--- src/rtl/branch_sequencer_if.sv ---
// Branch sequencer bus interface.
// Bundles the request inputs (start, condition code, operand bus) together
// with the datapath control strobes and status returned by the sequencer.
// The master modport belongs to the requester; the slave modport belongs to
// the sequencer.

interface branch_sequencer_if #(
    parameter int DATA_WIDTH = 32
);
    logic                  start;
    logic [2:0]            cond_code;
    logic [DATA_WIDTH-1:0] bus_data;

    logic                  gra;
    logic                  r_out;
    logic                  pc_out;
    logic                  y_in;
    logic                  c_out;
    logic                  z_in;
    logic                  z_low_out;
    logic                  pc_in;
    logic [3:0]            alu_op;
    logic                  busy;
    logic                  done;
    logic                  con_out;

    modport master (
        output start, cond_code, bus_data,
        input  gra, r_out, pc_out, y_in, c_out, z_in, z_low_out, pc_in,
        input  alu_op, busy, done, con_out
    );

    modport slave (
        input  start, cond_code, bus_data,
        output gra, r_out, pc_out, y_in, c_out, z_in, z_low_out, pc_in,
        output alu_op, busy, done, con_out
    );
endinterface

--- src/rtl/branch_sequencer.sv ---
// Branch sequencer: walks a conditional-branch micro-sequence
// (IDLE -> EVAL -> PCY -> ADD -> WB, or EVAL -> FIN on an early exit) and
// drives the datapath strobes as registered Moore outputs of the state.
// Optional statistics counters are enabled by defining the macro
// BRANCH_SEQUENCER_STATS_EN; without it the block has no statistics ports.

module branch_sequencer #(
    parameter int DATA_WIDTH  = 32,
    parameter bit EARLY_EXIT  = 1'b0,
    parameter int COUNT_WIDTH = 16
) (
    input  logic                   clk,
    input  logic                   reset_n,
`ifdef BRANCH_SEQUENCER_STATS_EN
    input  logic                   clear_stats,
    output logic [COUNT_WIDTH-1:0] taken_count,
    output logic [COUNT_WIDTH-1:0] not_taken_count,
`endif
    branch_sequencer_if.slave      bus
);

    typedef enum logic [2:0] {
        IDLE,
        EVAL,
        PCY,
        ADD,
        WB,
        FIN
    } state_t;

    typedef struct packed {
        logic       gra;
        logic       r_out;
        logic       pc_out;
        logic       y_in;
        logic       c_out;
        logic       z_in;
        logic       z_low_out;
        logic       pc_in;
        logic [3:0] alu_op;
        logic       busy;
        logic       done;
    } strobes_t;

    localparam logic [3:0] ALU_ADD = 4'b0010;

    state_t   state;
    strobes_t outs;
    logic [2:0] cond_q;
    logic       con_q;
    logic       cond_now;
    logic       skip_add;

    if (COUNT_WIDTH < 1) begin : g_bad_count_width
        $error("branch_sequencer: COUNT_WIDTH must be at least 1");
    end

    // Evaluate a condition code against an operand value.
    function automatic logic decode_cond(input logic [2:0] code,
                                         input logic [DATA_WIDTH-1:0] data);
        logic is_zero;
        logic msb;
        is_zero = (data == '0);
        msb     = data[DATA_WIDTH-1];
        case (code)
            3'b000:  return is_zero;
            3'b001:  return !is_zero;
            3'b010:  return !msb;
            3'b011:  return msb;
            3'b100:  return 1'b1;
            3'b101:  return 1'b0;
            3'b110:  return !msb && !is_zero;
            default: return msb || is_zero;
        endcase
    endfunction

    // Strobe pattern belonging to a state; pc_in follows the stored condition.
    function automatic strobes_t strobes_for(input state_t s, input logic con);
        strobes_t o;
        o = '0;
        case (s)
            EVAL: begin
                o.gra   = 1'b1;
                o.r_out = 1'b1;
            end
            PCY: begin
                o.pc_out = 1'b1;
                o.y_in   = 1'b1;
            end
            ADD: begin
                o.c_out  = 1'b1;
                o.z_in   = 1'b1;
                o.alu_op = ALU_ADD;
            end
            WB: begin
                o.z_low_out = 1'b1;
                o.pc_in     = con;
                o.done      = 1'b1;
            end
            FIN: begin
                o.done = 1'b1;
            end
            default: begin
            end
        endcase
        o.busy = (s != IDLE);
        return o;
    endfunction

    // Live condition of the operand bus, used only at the EVAL-exit edge.
    assign cond_now = decode_cond(cond_q, bus.bus_data);
    assign skip_add = EARLY_EXIT && !cond_now;

    // Sequencer state plus registered strobes loaded with the next state's pattern.
    always_ff @(posedge clk or negedge reset_n) begin
        if (!reset_n) begin
            state  <= IDLE;
            outs   <= '0;
            cond_q <= 3'b000;
            con_q  <= 1'b0;
        end else begin
            case (state)
                IDLE: begin
                    if (bus.start) begin
                        cond_q <= bus.cond_code;
                        state  <= EVAL;
                        outs   <= strobes_for(EVAL, con_q);
                    end
                end
                EVAL: begin
                    con_q <= cond_now;
                    if (skip_add) begin
                        state <= FIN;
                        outs  <= strobes_for(FIN, cond_now);
                    end else begin
                        state <= PCY;
                        outs  <= strobes_for(PCY, cond_now);
                    end
                end
                PCY: begin
                    state <= ADD;
                    outs  <= strobes_for(ADD, con_q);
                end
                ADD: begin
                    state <= WB;
                    outs  <= strobes_for(WB, con_q);
                end
                WB, FIN: begin
                    state <= IDLE;
                    outs  <= strobes_for(IDLE, con_q);
                end
                default: begin
                    state <= IDLE;
                    outs  <= '0;
                end
            endcase
        end
    end

`ifdef BRANCH_SEQUENCER_STATS_EN
    // Taken / not-taken tallies, bumped at each EVAL exit; clear has priority.
    always_ff @(posedge clk or negedge reset_n) begin
        if (!reset_n) begin
            taken_count     <= '0;
            not_taken_count <= '0;
        end else if (clear_stats) begin
            taken_count     <= '0;
            not_taken_count <= '0;
        end else if (state == EVAL) begin
            if (cond_now) begin
                taken_count <= taken_count + COUNT_WIDTH'(1);
            end else begin
                not_taken_count <= not_taken_count + COUNT_WIDTH'(1);
            end
        end
    end
`endif

    assign bus.gra       = outs.gra;
    assign bus.r_out     = outs.r_out;
    assign bus.pc_out    = outs.pc_out;
    assign bus.y_in      = outs.y_in;
    assign bus.c_out     = outs.c_out;
    assign bus.z_in      = outs.z_in;
    assign bus.z_low_out = outs.z_low_out;
    assign bus.pc_in     = outs.pc_in;
    assign bus.alu_op    = outs.alu_op;
    assign bus.busy      = outs.busy;
    assign bus.done      = outs.done;
    assign bus.con_out   = con_q;

endmodule

--- src/flat_wrapper.sv ---
// flat-port wrapper written by rule: the top's interface ports become plain ports
module branch_sequencer_flat 
#(
    parameter int DATA_WIDTH  = 32,
    parameter bit EARLY_EXIT  = 1'b0,
    parameter int COUNT_WIDTH = 16
)
  (clk, reset_n, bus_start, bus_cond_code, bus_bus_data, bus_gra, bus_r_out, bus_pc_out, bus_y_in, bus_c_out, bus_z_in, bus_z_low_out, bus_pc_in, bus_alu_op, bus_busy, bus_done, bus_con_out);
  branch_sequencer_if #(.DATA_WIDTH(DATA_WIDTH)) bus_i ();
  input  logic clk;
  input  logic reset_n;
  input wire logic [$bits(bus_i.start)-1:0] bus_start;
  input wire logic [$bits(bus_i.cond_code)-1:0] bus_cond_code;
  input wire logic [$bits(bus_i.bus_data)-1:0] bus_bus_data;
  output wire logic [$bits(bus_i.gra)-1:0] bus_gra;
  output wire logic [$bits(bus_i.r_out)-1:0] bus_r_out;
  output wire logic [$bits(bus_i.pc_out)-1:0] bus_pc_out;
  output wire logic [$bits(bus_i.y_in)-1:0] bus_y_in;
  output wire logic [$bits(bus_i.c_out)-1:0] bus_c_out;
  output wire logic [$bits(bus_i.z_in)-1:0] bus_z_in;
  output wire logic [$bits(bus_i.z_low_out)-1:0] bus_z_low_out;
  output wire logic [$bits(bus_i.pc_in)-1:0] bus_pc_in;
  output wire logic [$bits(bus_i.alu_op)-1:0] bus_alu_op;
  output wire logic [$bits(bus_i.busy)-1:0] bus_busy;
  output wire logic [$bits(bus_i.done)-1:0] bus_done;
  output wire logic [$bits(bus_i.con_out)-1:0] bus_con_out;
  assign bus_i.start = bus_start;
  assign bus_i.cond_code = bus_cond_code;
  assign bus_i.bus_data = bus_bus_data;
  assign bus_gra = bus_i.gra;
  assign bus_r_out = bus_i.r_out;
  assign bus_pc_out = bus_i.pc_out;
  assign bus_y_in = bus_i.y_in;
  assign bus_c_out = bus_i.c_out;
  assign bus_z_in = bus_i.z_in;
  assign bus_z_low_out = bus_i.z_low_out;
  assign bus_pc_in = bus_i.pc_in;
  assign bus_alu_op = bus_i.alu_op;
  assign bus_busy = bus_i.busy;
  assign bus_done = bus_i.done;
  assign bus_con_out = bus_i.con_out;
  branch_sequencer #(.DATA_WIDTH(DATA_WIDTH), .EARLY_EXIT(EARLY_EXIT), .COUNT_WIDTH(COUNT_WIDTH)) u_core (.clk(clk), .reset_n(reset_n), .bus(bus_i));
endmodule
--- config.mk ---
export PLATFORM = ihp-sg13g2
export DESIGN_NAME = branch_sequencer_flat
export DESIGN_NICKNAME = d
export VERILOG_FILES = /design/src/rtl/branch_sequencer_if.sv /design/src/rtl/branch_sequencer.sv /design/src/flat_wrapper.sv
export SDC_FILE = /design/constraint.sdc
export NUM_CORES = 1
export LEC_CHECK = 0
export BUFFER_PORTS_ARGS = -buffer_cell sg13g2_buf_2
export CAP_MARGIN = 30
export CORE_AREA = 25 25 88 91
export DETAILED_ROUTE_END_ITERATION = 10
export DIE_AREA = 0 0 113 116
export GPL_TIMING_DRIVEN = 0
export PLACE_DENSITY = 0.68
export SLEW_MARGIN = 15
export SYNTH_ARGS = -nofsm -noshare
export SYNTH_HDL_FRONTEND = slang
export SYNTH_SLANG_ARGS = --single-unit
--- constraint.sdc ---
create_clock -name clk -period 1.1 [get_ports clk]
set_clock_uncertainty 0.2 [all_clocks]
set_input_delay 0.055 -clock clk [delete_from_list [all_inputs] [get_ports clk]]
set_output_delay 0.055 -clock clk [all_outputs]
set_load 0.01 [all_outputs]
--- ihp-sg13g2_excerpts/config.mk ---
# Some lines of ihp-sg13g2/config.mk
# A value set with ?= is a default, which the design's own settings replace.
export DONT_USE_CELLS += \
sg13g2_lgcp_1 \
sg13g2_sighold \
sg13g2_slgcp_1 \
sg13g2_dfrbp_2
export IO_PLACER_V ?= Metal2
export IO_PLACER_H ?= Metal3
export CORE_MARGIN ?= 17.5
export PLACE_DENSITY ?= 0.65
export MIN_ROUTING_LAYER    ?= Metal2
export MAX_ROUTING_LAYER    ?= Metal5
--- ihp-sg13g2_excerpts/tech.lef ---
# Some lines of ihp-sg13g2/lef/sg13g2_tech.lef
LAYER Metal1
  TYPE ROUTING ;
  DIRECTION HORIZONTAL ;
  PITCH 0.42 ;
  WIDTH 0.16 ;
END Metal1
LAYER Metal2
  TYPE ROUTING ;
  DIRECTION VERTICAL ;
  PITCH 0.48 ;
  WIDTH 0.20 ;
END Metal2
LAYER Metal3
  TYPE ROUTING ;
  DIRECTION HORIZONTAL ;
  PITCH 0.42 ;
  WIDTH 0.20 ;
END Metal3
LAYER Metal4
  TYPE ROUTING ;
  DIRECTION VERTICAL ;
  PITCH 0.48 ;
  WIDTH 0.20 ;
END Metal4
LAYER Metal5
  TYPE ROUTING ;
  DIRECTION HORIZONTAL ;
  PITCH 0.42 ;
  WIDTH 0.20 ;
END Metal5
# Some lines of ihp-sg13g2/lef/sg13g2_stdcell.lef
SITE CoreSite
  CLASS CORE ;
  SIZE 0.48 BY 3.78 ;
END CoreSite
--- ihp-sg13g2_excerpts/setRC.tcl ---
# Some lines of ihp-sg13g2/setRC.tcl
# kohm/um and pF/um, for estimates until the routed wires are extracted.
set_layer_rc -layer Metal2 -resistance 2.53519E-03 -capacitance 1.69121E-04
set_layer_rc -layer Metal3 -resistance 1.54329E-03 -capacitance 1.82832E-04
set_layer_rc -layer Metal4 -resistance 6.31424E-04 -capacitance 1.66454E-04
set_layer_rc -layer Metal5 -resistance 6.84051E-04 -capacitance 8.57431E-05
set_wire_rc -signal -resistance 2.07259E-03 -capacitance 1.73072E-04
set_wire_rc -clock -resistance 2.48603E-03 -capacitance 1.44812E-04
--- ihp-sg13g2_excerpts/cells.lib ---
/* Parts of the Liberty data used for synthesis and timing (excerpt, values as in the source).
   Cells: for some kinds of gate, the type with the most instances after synthesis of run 1. It also
   covers part of the worst setup path after synthesis of run 1. Some of that path's arcs have their
   delay table, with only the index points near the path's slews and loads. Of an arc's conditions,
   only those that set its delay on the path are kept. Everything else is left out. */
/* ihp-sg13g2/lib/sg13g2_stdcell_typ_1p20V_25C.lib */
library (sg13g2_stdcell_typ_1p20V_25C) {
  delay_model : table_lookup;
  capacitive_load_unit (1,pf);
  leakage_power_unit : "1pW";
  time_unit : "1ns";
  voltage_unit : "1V";
  input_threshold_pct_fall : 50;
  input_threshold_pct_rise : 50;
  nom_temperature : 25;
  nom_voltage : 1.2;
  output_threshold_pct_fall : 50;
  output_threshold_pct_rise : 50;
  slew_lower_threshold_pct_fall : 20;
  slew_lower_threshold_pct_rise : 20;
  slew_upper_threshold_pct_fall : 80;
  slew_upper_threshold_pct_rise : 80;
  operating_conditions (sg13g2_stdcell_typ_1p20V_25C) {
    process : 1;
    temperature : 25;
    voltage : 1.2;
  }
  lu_table_template (TIMING_DELAY_7x7ds1) {
    variable_1 : input_net_transition;
    variable_2 : total_output_net_capacitance;
  }
  cell (sg13g2_a21oi_1) {
    area : 9.072;
    cell_leakage_power : 114.477;
    pin (Y) {
      direction : "output";
      function : "!((A1*A2)+B1)";
    }
    pin (A1) {
      direction : "input";
      capacitance : 0.00301392;
    }
    pin (A2) {
      direction : "input";
      capacitance : 0.00304949;
    }
    pin (B1) {
      direction : "input";
      capacitance : 0.00287829;
    }
  }
  cell (sg13g2_a22oi_1) {
    area : 10.8486;
    pin (Y) {
      direction : "output";
      function : "!((A1*A2)+(B1*B2))";
      timing () {
        related_pin : "B1";
        timing_sense : negative_unate;
        timing_type : combinational;
        when : "(A1 * !A2)";
        cell_fall (TIMING_DELAY_7x7ds1) {
          index_1 ("0.0186, 0.0966, 0.174, 0.3294");
          index_2 ("0.001, 0.0234, 0.039");
          values ( \
            "0.0392895, 0.132523, 0.196442", \
            "0.0650739, 0.169775, 0.234439", \
            "0.0807496, 0.201356, 0.269038", \
            "0.101953, 0.253105, 0.329126" \
          );
        }
      }
    }
    pin (A1) {
      direction : "input";
      capacitance : 0.00310361;
    }
    pin (A2) {
      direction : "input";
      capacitance : 0.00309569;
    }
    pin (B1) {
      direction : "input";
      capacitance : 0.00303787;
    }
    pin (B2) {
      direction : "input";
      capacitance : 0.00301539;
    }
  }
  cell (sg13g2_buf_1) {
    area : 7.2576;
    cell_leakage_power : 110.317;
    pin (X) {
      direction : "output";
      function : "A";
    }
    pin (A) {
      direction : "input";
      capacitance : 0.00226339;
    }
  }
  cell (sg13g2_dfrbpq_1) {
    area : 48.9888;
    cell_leakage_power : 510.516;
    pin (Q) {
      direction : "output";
      function : "IQ";
    }
    pin (CLK) {
      direction : "input";
      capacitance : 0.00276968;
    }
    pin (D) {
      direction : "input";
      capacitance : 0.00141962;
    }
    pin (RESET_B) {
      direction : "input";
      capacitance : 0.00508666;
    }
    ff (IQ,IQN) {
      clear : "RESET_B'";
      clocked_on : "CLK";
      next_state : "D";
    }
  }
  cell (sg13g2_mux2_1) {
    area : 18.144;
    pin (X) {
      direction : "output";
      function : "(!S*A0)+(S*A1)";
      timing () {
        related_pin : "S";
        timing_sense : negative_unate;
        timing_type : combinational;
        when : "(A0 * !A1)";
        cell_rise (TIMING_DELAY_7x7ds1) {
          index_1 ("0.0186, 0.0966");
          index_2 ("0.001, 0.0234");
          values ( \
            "0.115562, 0.184804", \
            "0.148863, 0.218209" \
          );
        }
      }
    }
    pin (A0) {
      direction : "input";
      capacitance : 0.00278055;
    }
    pin (A1) {
      direction : "input";
      capacitance : 0.00288461;
    }
    pin (S) {
      direction : "input";
      capacitance : 0.00505031;
    }
  }
  cell (sg13g2_nand2_1) {
    area : 7.2576;
    cell_leakage_power : 81.2456;
    pin (Y) {
      direction : "output";
      function : "!(A*B)";
      timing () {
        related_pin : "B";
        timing_sense : negative_unate;
        timing_type : combinational;
        cell_fall (TIMING_DELAY_7x7ds1) {
          index_1 ("0.0186, 0.0966");
          index_2 ("0.001, 0.0234");
          values ( \
            "0.0350609, 0.128175", \
            "0.0596944, 0.16506" \
          );
        }
      }
    }
    pin (A) {
      direction : "input";
      capacitance : 0.00288593;
    }
    pin (B) {
      direction : "input";
      capacitance : 0.00297812;
    }
  }
  cell (sg13g2_nand2_2) {
    area : 10.8864;
    pin (Y) {
      direction : "output";
      function : "!(A*B)";
      timing () {
        related_pin : "A";
        timing_sense : negative_unate;
        timing_type : combinational;
        cell_fall (TIMING_DELAY_7x7ds1) {
          index_1 ("0.0186, 0.0966");
          index_2 ("0.001, 0.0468");
          values ( \
            "0.027759, 0.128487", \
            "0.0486642, 0.169885" \
          );
        }
      }
    }
    pin (A) {
      direction : "input";
      capacitance : 0.00559162;
    }
    pin (B) {
      direction : "input";
      capacitance : 0.00571313;
    }
  }
  cell (sg13g2_nor4_2) {
    area : 21.7728;
    cell_leakage_power : 199.535;
    pin (Y) {
      direction : "output";
      function : "!(A+B+C+D)";
      timing () {
        related_pin : "A";
        timing_sense : negative_unate;
        timing_type : combinational;
        cell_rise (TIMING_DELAY_7x7ds1) {
          index_1 ("0.0186, 0.0966, 0.174");
          index_2 ("0.001, 0.0468");
          values ( \
            "0.111204, 0.386114", \
            "0.13666, 0.41212", \
            "0.153314, 0.431654" \
          );
        }
      }
    }
    pin (A) {
      direction : "input";
      capacitance : 0.00575888;
    }
    pin (B) {
      direction : "input";
      capacitance : 0.00571716;
    }
    pin (C) {
      direction : "input";
      capacitance : 0.00567206;
    }
    pin (D) {
      direction : "input";
      capacitance : 0.00553397;
    }
  }
}
* Use of the excerpt's cells after synthesis of run 1
Cells by type:
- dfrbpq_1 | number 12, area 587.9 um2
- buf_1 | number 8, area 58.1 um2
- nor4_2 | number 6, area 130.6 um2
- a21oi_1 | number 5, area 45.4 um2
- nand2_1 | number 5, area 36.3 um2
- mux2_1 | number 4, area 72.6 um2
- nand2_2 | number 1, area 10.9 um2
- a22oi_1 | number 1, area 10.8 um2
- other types (15) | number 28, area 263.1 um2
- all cells | number 70, area 1215.6 um2

* Slew, load and delay along the worst setup path after synthesis of run 1
No wires, ideal clock.
Launch: path kind input port to flip-flop, arrival at the input port 0.0550 ns
Arcs:
- nor4_2 | arc A -> Y, edges fall -> rise, input slew 0.0000 ns, fanout 1, load capacitance 0.0031 pF, cell delay 0.1177 ns, output arrival 0.1727 ns
- nand2_1 | arc B -> Y, edges rise -> fall, input slew 0.0884 ns, fanout 1, load capacitance 0.0058 pF, cell delay 0.0795 ns, output arrival 0.2522 ns
- nor4_2 | arc A -> Y, edges fall -> rise, input slew 0.0568 ns, fanout 3, load capacitance 0.0096 pF, cell delay 0.1754 ns, output arrival 0.4277 ns
- a22oi_1 | arc B1 -> Y, edges rise -> fall, input slew 0.1445 ns, fanout 1, load capacitance 0.0050 pF, cell delay 0.0953 ns, output arrival 0.5229 ns
- mux2_1 | arc S -> X, edges fall -> rise, input slew 0.0696 ns, fanout 1, load capacitance 0.0057 pF, cell delay 0.1518 ns, output arrival 0.6747 ns
- nand2_2 | arc A -> Y, edges rise -> fall, input slew 0.0435 ns, fanout 1, load capacitance 0.0014 pF, cell delay 0.0354 ns, output arrival 0.7102 ns
At the end point: arrival 0.7102 ns, required time 0.7808 ns, path slack 0.0706 ns

==> impl_metrics.ini, run 1 <==
[floorplanning]
dieArea_mm2 = 0.0131
io-pin-count = 53
num_rows = 17
initial_utilization_pct = 30.3
die_x_um = 113
die_h_um = 116
tap_cells = 0
core_mm2 = 0.00401

[clock_tree]
cts_made_buffers = 3
cts_max_level = 1
cts_root_buf = buf_2
clock-sinks = 12
worstSkewPairLatency_ns = 0.17
cts_tree = done
ctsLongestPathBuffers = 2
clkTransAtPathRegs_ns = 0.07

[worst_hold_path]
min_to = u_core.bus.con_out
min_delay_path_depth = 4
min_from = bus_bus_data[31]
hold_path_class = primary input to flop

[place]
placed_area_mm2 = 0.00170
io_buffer_count = 49
place.gp.congestion = 0.611
hpwl_um = 3200

[detailed_routing]
drt_iter0_markers = 38
via_per_inst = 4.98
drt-total-wl_um = 3740
wl_per_cell_um = 27.5
vias = 677
first_pass_iters = 2
drc_errors = 0
ant_nets = 0

[yosys]
syn_area_mm2 = 0.00122
synthMuxAreaShare_pct = 5.97
synth_comb_area_leader = simple AND/OR/NAND/NOR gates
yosys.area.top_type = dfrbpq_1
synthXorXnorAreaFrac_pct = 1.19
yosys_warnings = 1
synthCells = 70
synth_area_leaders = dfrbpq_1 48%, nor4_2 11%, mux2_1 6.0%
synth_compound_area_share_pct = 5.37
synth_cell_type_count = 23
syn_area_per_cell_um2 = 17.4
ys_seq_area_share_pct = 48.4
synth-simple-area-share_pct = 31.6
synth_top_area_share_pct = 48.4
ys_seq_elements = 12

[layout]
finalNetCount = 176
area_delta_synth_final_pct = 54.5
stdcell_area_mm2 = 0.00188
layout-drive-gt1-share_pct = 51.5
antennaDiodeCount = 0

[global_route]
grt_pass1_wl_um = 5520
grt_overflow = 0
track_usage_pct = 3.93
grt_antenna_before_repair = 0
grt_pass1_vias = 772
grt_max_degree = 9

[flow_run]
cap_viol_max_count = 0

[sta]
finalMaxSlewViolations = 0
fin_crit_ns = 1.03
fmax_mhz = 968
tightest_slew_ns = 0.234
setup_violations = 0
hold_viol = 0
finalCritPeriodShare_pct = 93.9
max-slew-margin-rel_pct = 90.7
drv_fanout = 0
rsz0062_at_grt = false

[power_and_ir_drop]
p_leak_nw = 146
power.density_mw_per_mm2 = 961
power.total_mw = 1.80
pwr-share-seq_pct = 54.0
p_sw_mw = 0.482
combPwrFrac_pct = 38.1
internal-power_mw = 1.32
ir_worst_vdd_v = 0.00754
swShare_pct = 26.7
power_frac_clock_pct = 7.9

[worst_setup_path]
worstPathCellList = buf_8, nor2_2, nand3b_1, buf_4, mux2_1
ff2ff_setup_slack_ns = 0.07
crit_required_ns = 0.96
r2r_start = u_core.state[2]
crit_type = flop to flop
crit_arrival_ns = 0.89
worstReg2RegEnd = u_core.cond_q[2]
r2r_cells = 5
slowest_stage = dfrbpq_2
critPathMaxFanout = 8
critPathCaptureType = flop
worst_path_largest_cell_delay_ns = 0.21
worstSetupStartpointType = flop

[run_status]
status = completed
-- routing by layer --
metal | vias up | routed length [µm] | GRT usage, %
Metal1 | 381 | - | -
Metal2 | 290 | 1570 | 7.67
Metal3 | 6 | 2160 | 7.95
Metal4 | 0 | 10 | 0
Metal5 | - | 0 | 0
-- critical path: cells and delay by family (launching register included) --
| family | cells | cell delay [ns] |
|---|---|---|
| mux | 1 | 0.12 |
| simple gates | 2 | 0.21 |
| buf+inv | 2 | 0.19 |
| flops | 1 | 0.21 |
-- state kept, by name, indices dropped and copies added (netlist names) --
name and flops:
u_core.cond_q 3, u_core.bus.gra 1, u_core.state 3, u_core.bus.y_in 1, u_core.bus.busy 1, u_core.bus.con_out 1
u_core.bus.alu_op 1, u_core.bus.pc_in 1
-- worst max path at each step --
stage | startpoint | endpoint | depth (start not counted)
final | u_core.state[2] | u_core.cond_q[2] | 5
after global routing | u_core.state[2] | u_core.cond_q[2] | 5
after CTS | u_core.state[2] | u_core.bus.con_out | 7
after detailed placement | bus_bus_data[26] | u_core.bus.con_out | 7
after global placement | bus_bus_data[25] | u_core.bus.con_out | 7
after floorplan | bus_bus_data[28] | u_core.bus.con_out | 6
-- kinds of logic (layout without fill, tap and decap cells) --
| logic type | Yosys count | after routing |
|---|---|---|
| buffers and inverters | 11 | 75 |
| AND/OR/NAND/NOR | 34 | 34 |
| XOR/XNOR | 1 | 1 |
| AO/OA/AOI/OAI | 7 | 7 |
| flip-flops | 12 | 12 |
| multiplexers | 4 | 4 |
| other | 1 | 3 |
-- cell usage after synthesis, drive strengths merged --
library cell  instances
mux2                  4
dfrbpq               12
tielo                 1
or2                   1
nand3                 3
nor2b                 1
nand2                 6
nor2                  7
inv                   2
and2                  1
a22oi                 1
o21ai                 1
nor3                  3
and3                  1
nor4                 10
nand3b                1
xnor2                 1
buf                   9
a21oi                 5
-- power groups by stage --
stage	Clock (mW)	Sequential (mW)	Combinational, mW
CTS	0.145	0.962	0.656
finish	0.142	0.975	0.688
detailed placement	0	0.972	0.614
floorplan	0	0.984	0.321
global route	0.163	1.00	0.756
global placement	0	0.987	0.565
-- what timing repair did --
action,CTS,global route
hold buffers,5,0
pin swaps,1,3
setup buffers,2,1
setup endpoints to repair,4,4
hold endpoints to repair,13,0
gates resized for setup,2,8
-- per-stage QoR --
stage	setup slack [ns]	TNS, ns	hold WS (ns)	std cells	util (%)
after CTS	0.00234	0	0.0112	135	45.8
after floorplan	0.0706	0	-0.0480	72	-
after global placement	-0.0656	-0.0656	0.0496	121	41.8
after detailed placement	-0.0835	-0.297	0.0485	125	42.5
after global routing	0.00788	0	0.0152	136	46.8
final	0.0671	0	0.0119	136	46.8
-- cell usage in the layout (no fill, tap or decap), drive strengths merged, types with 2 or more instances in the layout --
master | synthesis | final
buf | 9 | 68
dfrbpq | 12 | 12
nor4 | 10 | 10
nor2 | 7 | 7
nand2 | 6 | 6
a21oi | 5 | 5
dlygate4sd3 | 0 | 5
mux2 | 4 | 4
nand3 | 3 | 3
nor3 | 3 | 3
tielo | 1 | 3
inv | 2 | 2
-- area by class of cell --
| cell class | instances | area, µm² |
|---|---|---|
| inverters | 2 | 10.9 |
| flip-flops and latches | 12 | 593 |
| tie cells | 3 | 21.8 |
| multi-input cells | 46 | 544 |
| plain buffers | 9 | 72.6 |
| repair buffers | 61 | 608 |
| fillers | 239 | 2130 |
| clock buffers | 3 | 27.2 |
Note: power is estimated with default switching activity, not from simulation.
==> run 2, diff against run 1 <==
- PLACE_DENSITY: 0.68 -> 0.72
==> run 2 against run 1 <==
  * Maximum frequency decreased by 0.90%
  * Non-clock buffer count did not move
  * Largest power group unchanged
  * Routed wire length up 1.4%
  * Via count increased by 2.2%
  * Global-route usage stayed put
  * Worst setup slack got worse by 0.0094 ns
  * Critical path depth is 1 higher
  * Die area unchanged
  * Sequential power up 0.6%
==> impl_metrics.ini, run 2 (synthesis gave the netlist of run 1 again) <==
[run_status]
status = completed

[sta]
fmax_mhz = 959
max-slew-margin-rel_pct = 90.8
setup_violations = 0
hold_viol = 0
fin_setup_tns_ns = 0
fin_crit_ns = 1.04
tightest_slew_ns = 0.232
finalCritPeriodShare_pct = 94.8
rsz0062_at_grt = false
finalMaxSlewViolations = 0
drv_fanout = 0

[layout]
layout_commonest_cell = buf_2
nFillCells = 245
reg_top3 = u_core.cond_q (3), u_core.state (3)
final_cell_mix = 52 x buf_2, 12 x buf_1, 9 x dfrbpq_1, 6 x nor4_2
antennaDiodeCount = 0
area_delta_synth_final_pct = 54.5
fin_util_pct = 46.8
multi_input_area_um2 = 544
finalNetCount = 176
register_area_um2 = 593
layout-drive-gt1-share_pct = 51.5

[clock_tree]
cts_root_buf = buf_2
ctsLongestPathBuffers = 2
cts_tree = done
clkTransAtPathRegs_ns = 0.07
clock-sinks = 12
cts_made_buffers = 3
worstSkewPairLatency_ns = 0.17
cts_max_level = 1

[global_route]
grt_max_degree = 9
grt_antenna_before_repair = 0
grt_pass1_wl_um = 5430
grt_pass1_vias = 757
grt_overflow = 0
track_usage_pct = 3.93

[detailed_routing]
first_pass_iters = 4
drt_iter0_markers = 32
via_per_inst = 5.09
dr_wl_metal3_um = 2230
route.metal4.wl_um = 18
ant_nets = 0
vias = 692
wl_per_cell_um = 27.9
drc_errors = 0
metal2_length_um = 1540
drt-total-wl_um = 3790

[power_and_ir_drop]
p_leak_nw = 145
combPwrFrac_pct = 37.8
p_sw_mw = 0.492
power.total_mw = 1.81
swShare_pct = 27.2
ir_worst_vdd_v = 0.00469
internal-power_mw = 1.32
power.density_mw_per_mm2 = 963
pwr-share-seq_pct = 54.2
power_frac_clock_pct = 7.9

[worst_setup_path]
cpMostUsedCell = buf_4
cp_top_family = simple AND/OR/NAND/NOR gates
cp_num_buf_inv = 2
worstReg2RegEnd = u_core.bus.con_out
crit_arrival_ns = 0.91
ff2ff_setup_slack_ns = 0.06
worstSetupStartpointType = flop
critPathMaxFanout = 8
crit_path_start = u_core.state[0]
slowest_stage = dfrbpq_2
critPathCaptureType = flop
r2r_cells = 6
crit_type = flop to flop
worst_path_largest_cell_delay_ns = 0.22
crit_required_ns = 0.96
r2r_start = u_core.state[0]
worstPathCellList = buf_4, buf_4, nand3_1, nor3_1, a21oi_1, nand2_2

[flow_run]
cap_viol_max_count = 0

[place]
hpwl_um = 3220
io_buffer_count = 49
place.gp.congestion = 0.607

[floorplanning]
tap_cells = 0
num_rows = 17
io-pin-count = 53
initial_utilization_pct = 30.3
die_h_um = 116
die_x_um = 113
dieArea_mm2 = 0.0131
core_mm2 = 0.00401

[worst_hold_path]
hold_path_class = primary input to async pin
==> run 2: worst max path at each step <==
| stage | end | slack, ns | cells after the start |
|---|---|---|---|
| final | u_core.bus.con_out | 0.06 | 6 |
| after global routing | u_core.cond_q[1] | 0.002 | 5 |
| after CTS | u_core.bus.con_out | 0.02 | 7 |
| after detailed placement | u_core.bus.con_out | -0.07 | 7 |
| after global placement | u_core.bus.con_out | -0.05 | 7 |
| after floorplan | u_core.bus.con_out | 0.07 | 6 |
==> run 2: final cells by class <==
class	count	share of cell area, %
repair buffers	61	32.4
tie cells	3	1.16
inverters	2	0.580
flip-flops and latches	12	31.6
multi-input cells	46	29.0
plain buffers	9	3.86
clock buffers	3	1.45
==> run 2: metal layers <==
metal | share of wire (%) | vias to the layer above | track usage, %
Metal1 | - | 381 | -
Metal2 | 41 | 303 | 7.52
Metal3 | 59 | 8 | 8.06
Metal4 | 0.48 | 0 | 0
Metal5 | 0 | - | 0
==> run 2: power groups by stage <==
stage,clock network (mW),logic [mW],registers [mW]
final,0.144,0.685,0.981
after global routing,0.163,0.753,1.00
after CTS,0.146,0.649,0.968
after detailed placement,0,0.613,0.979
after global placement,0,0.561,0.987
after floorplan,0,0.321,0.984
==> run 2: per-stage QoR <==
stage	std cells	worst slack, ns	hold slack (ns)	area, µm²
after floorplan	72	0.0706	-0.0480	1230
after global placement	121	-0.0485	0.0495	1670
after detailed placement	125	-0.0664	0.0487	1700
after CTS	133	0.0154	0.00144	1820
after global routing	136	0.00169	0.0194	1880
final	136	0.0577	0.00693	1880
==> run 2: repair_timing <==
item                       4_1_cts  5_1_grt
hold buffers                     4        1
setup buffers                    1        2
pin swaps                        1        3
hold endpoints to repair         9        1
resized for setup                3        7
setup endpoints to repair        4        4
==> run 2: worst reg2reg max path, delay by kind of cell (launching register included) <==
kind / cells / stage delay (ns)
AO/OA/AOI/OAI: 1 / 0.06
flip-flops: 1 / 0.22
buffers and inverters: 2 / 0.21
AND/OR/NAND/NOR: 3 / 0.25
==> run 3, diff against run 2 <==
- ABC_AREA: not set -> 1
- PLACE_DENSITY: 0.72 -> 0.77
==> run 3 against run 2 <==
  * Utilization increased by 3.3 points
  * Maximum frequency up 3.2%
  * Critical endpoint is now u_core.bus.busy
  * Worst setup slack gained 0.032 ns
  * First-iteration DRC count grew 44%
  * Sequential power down 4.4%
  * Critical path depth decreased by 2
==> impl_metrics.ini, run 3 <==
[power_and_ir_drop]
ir_worst_vdd_v = 0.00801
internal-power_mw = 1.18
pwr-share-seq_pct = 56.4
p_sw_mw = 0.478
power.density_mw_per_mm2 = 826
swShare_pct = 28.7
power.total_mw = 1.66
combPwrFrac_pct = 35.3
power_frac_clock_pct = 8.3
p_leak_nw = 132

[global_route]
grt_overflow = 0
gr-usage-metal3_pct = 6.38
grt_util_metal2_pct = 9.35
grt_antenna_before_repair = 0
use_metal4_pct = 0
grt_pass1_wl_um = 5450
grt_max_degree = 9
busiest_layer = Metal2
track_usage_pct = 3.87
grt_pass1_vias = 803

[sta]
hold_viol = 0
max-slew-margin-rel_pct = 91.2
finalMaxSlewViolations = 0
fin_crit_ns = 1.01
holdWs_ns = 0.0136
fmax_mhz = 990
rsz0062_at_grt = false
fin_setup_tns_ns = 0
finalCritPeriodShare_pct = 91.9
tightest_slew_ns = 0.221
drv_fanout = 0
setup_violations = 0

[floorplanning]
tap_cells = 0
initial_utilization_pct = 35.4
io-pin-count = 53
die_x_um = 113
num_rows = 17
die_h_um = 116
core_mm2 = 0.00401
dieArea_mm2 = 0.0131

[layout]
register_area_um2 = 588
stdcell_count = 168
multi_input_area_um2 = 668
antennaDiodeCount = 0
nFillCells = 263
finalNetCount = 208
final_cell_mix = 52 x buf_2, 19 x nor2_2, 15 x nand2_2, 13 x inv_1, 13 x nand2_1
stdcell_area_mm2 = 0.00201
layout-drive-gt1-share_pct = 56.5
layout_commonest_cell = buf_2
reg_top3 = u_core.cond_q (3), u_core.state (3)
area_delta_synth_final_pct = 41.6

[place]
place_inst = 160
place.gp.congestion = 0.584
hpwl_um = 3430
io_buffer_count = 49
placed_area_mm2 = 0.00189

[clock_tree]
worstSkewPairLatency_ns = 0.17
cts_root_buf = buf_2
cts_tree = done
clock-sinks = 12
clkTransAtPathRegs_ns = 0.07
cts_made_buffers = 3
ctsLongestPathBuffers = 2
cts_max_level = 1

[worst_setup_path]
crit_path_start = u_core.state[2]
crit_arrival_ns = 0.87
critPathMaxFanout = 6
crit_required_ns = 0.96
ff2ff_setup_slack_ns = 0.09
critPathCaptureType = flop
crit_type = flop to flop
worstSetupStartpointType = flop
r2r_start = u_core.state[2]

[detailed_routing]
drt-total-wl_um = 3710
first_pass_iters = 4
drc_errors = 0
vias = 748
via_per_inst = 4.45
drt_iter0_markers = 46
wl_per_cell_um = 22.1
ant_nets = 0

[run_status]
status = completed

[flow_run]
cap_viol_max_count = 0

[yosys]
ys_seq_area_share_pct = 41.4
synth_cell_type_count = 18
yosys.area.top_type = dfrbpq_1
synth_commonest_cells = 19 x nor2_2, 14 x nand2_1, 14 x nand2_2, 13 x inv_1, 12 x dfrbpq_1
synthFlopType = dfrbpq_1
ys_seq_elements = 12
yosys_warnings = 1
synth_most_common_cell = nor2_2
synthCells = 107
syn_area_mm2 = 0.00142
synth_area_leaders = dfrbpq_1 41%, nor2_2 15%, nand2_2 11%
synth_top_area_share_pct = 41.4
syn_area_per_cell_um2 = 13.3

[worst_hold_path]
hold_path_class = primary input to async pin
[run 3: cell count changes after synthesis, moves of 3 or more]
cell and change:
nand2_1 +9, nor4_1 -4, inv_2 +4, o21ai_1 +3
nor2_2 +18, inv_1 +11, nand2_2 +13, mux2_1 -3
nor4_2 -6
[run 3: cell type report]
type,count,share of cell area (%)
Buffer,8,2.89
Clock buffer,3,1.35
Inverter,18,5.50
Multi-Input combinational cell,68,33.2
Sequential cell,12,29.2
Tie cell,3,1.08
Timing Repair Buffer,56,26.8
[run 3: timing repair]
action,in CTS,in global routing
resized for setup,0,2
setup buffers,1,0
endpoints found under the hold margin,4,0
endpoints found under the setup margin,1,7
hold buffers,4,0
[run 3: per-stage QoR]
step           setup slack [ns]  utilization (%)
2_1_floorplan             0.111                -
5_1_grt                  0.0108             50.2
6_report                 0.0895             50.2
3_3_place_gp             0.0437             46.9
3_5_place_dp             0.0180             47.2
4_1_cts                  0.0319             49.9
[run 3: critical path, cell delays in order, from the launching register on]
cell,delay [ns]
dfrbpq_1,0.24
nor3_2,0.13
nand2b_1,0.09
buf_4,0.10
mux2_1,0.13
[run 3: metal layers]
| layer | vias up | wire length (µm) | share of wire, % |
|---|---|---|---|
| Metal4 | 0 | 16 | 0.43 |
| Metal3 | 4 | 1760 | 48 |
| Metal1 | 440 | - | - |
| Metal2 | 304 | 1930 | 52 |
| Metal5 | - | 0 | 0 |
[run 3: logic make-up (layout without fill, tap and decap cells)]
logic type             Yosys count  in the layout  share of synthesized area [%]
flip-flops                      12             12                           41.4
AO/OA/AOI/OAI                    7              7                           4.47
buffers and inverters           26             85                           11.9
multiplexers                     1              1                           1.28
other                            1              3                          0.511
AND/OR/NAND/NOR                 60             60                           40.5
[run 3: path summary, 6_finish.rpt]
| path | end | cells after the start |
|---|---|---|
| min in group clk | u_core.bus.con_out | 8 |
| max reg2reg | u_core.bus.busy | 4 |
| max in group asynchronous | u_core.bus.gra | 2 |
| min reg2reg | u_core.bus.pc_in | 2 |
| max | u_core.bus.busy | 4 |
| min | u_core.state[2] | 2 |
[run 3: power by group through the flow]
stage | logic, mW | clock network, mW | registers [mW]
3_5_place_dp | 0.570 | 0 | 0.948
5_1_grt | 0.660 | 0.159 | 0.959
2_1_floorplan | 0.301 | 0 | 0.945
4_1_cts | 0.595 | 0.142 | 0.937
6_report | 0.587 | 0.138 | 0.938
3_3_place_gp | 0.548 | 0 | 0.933
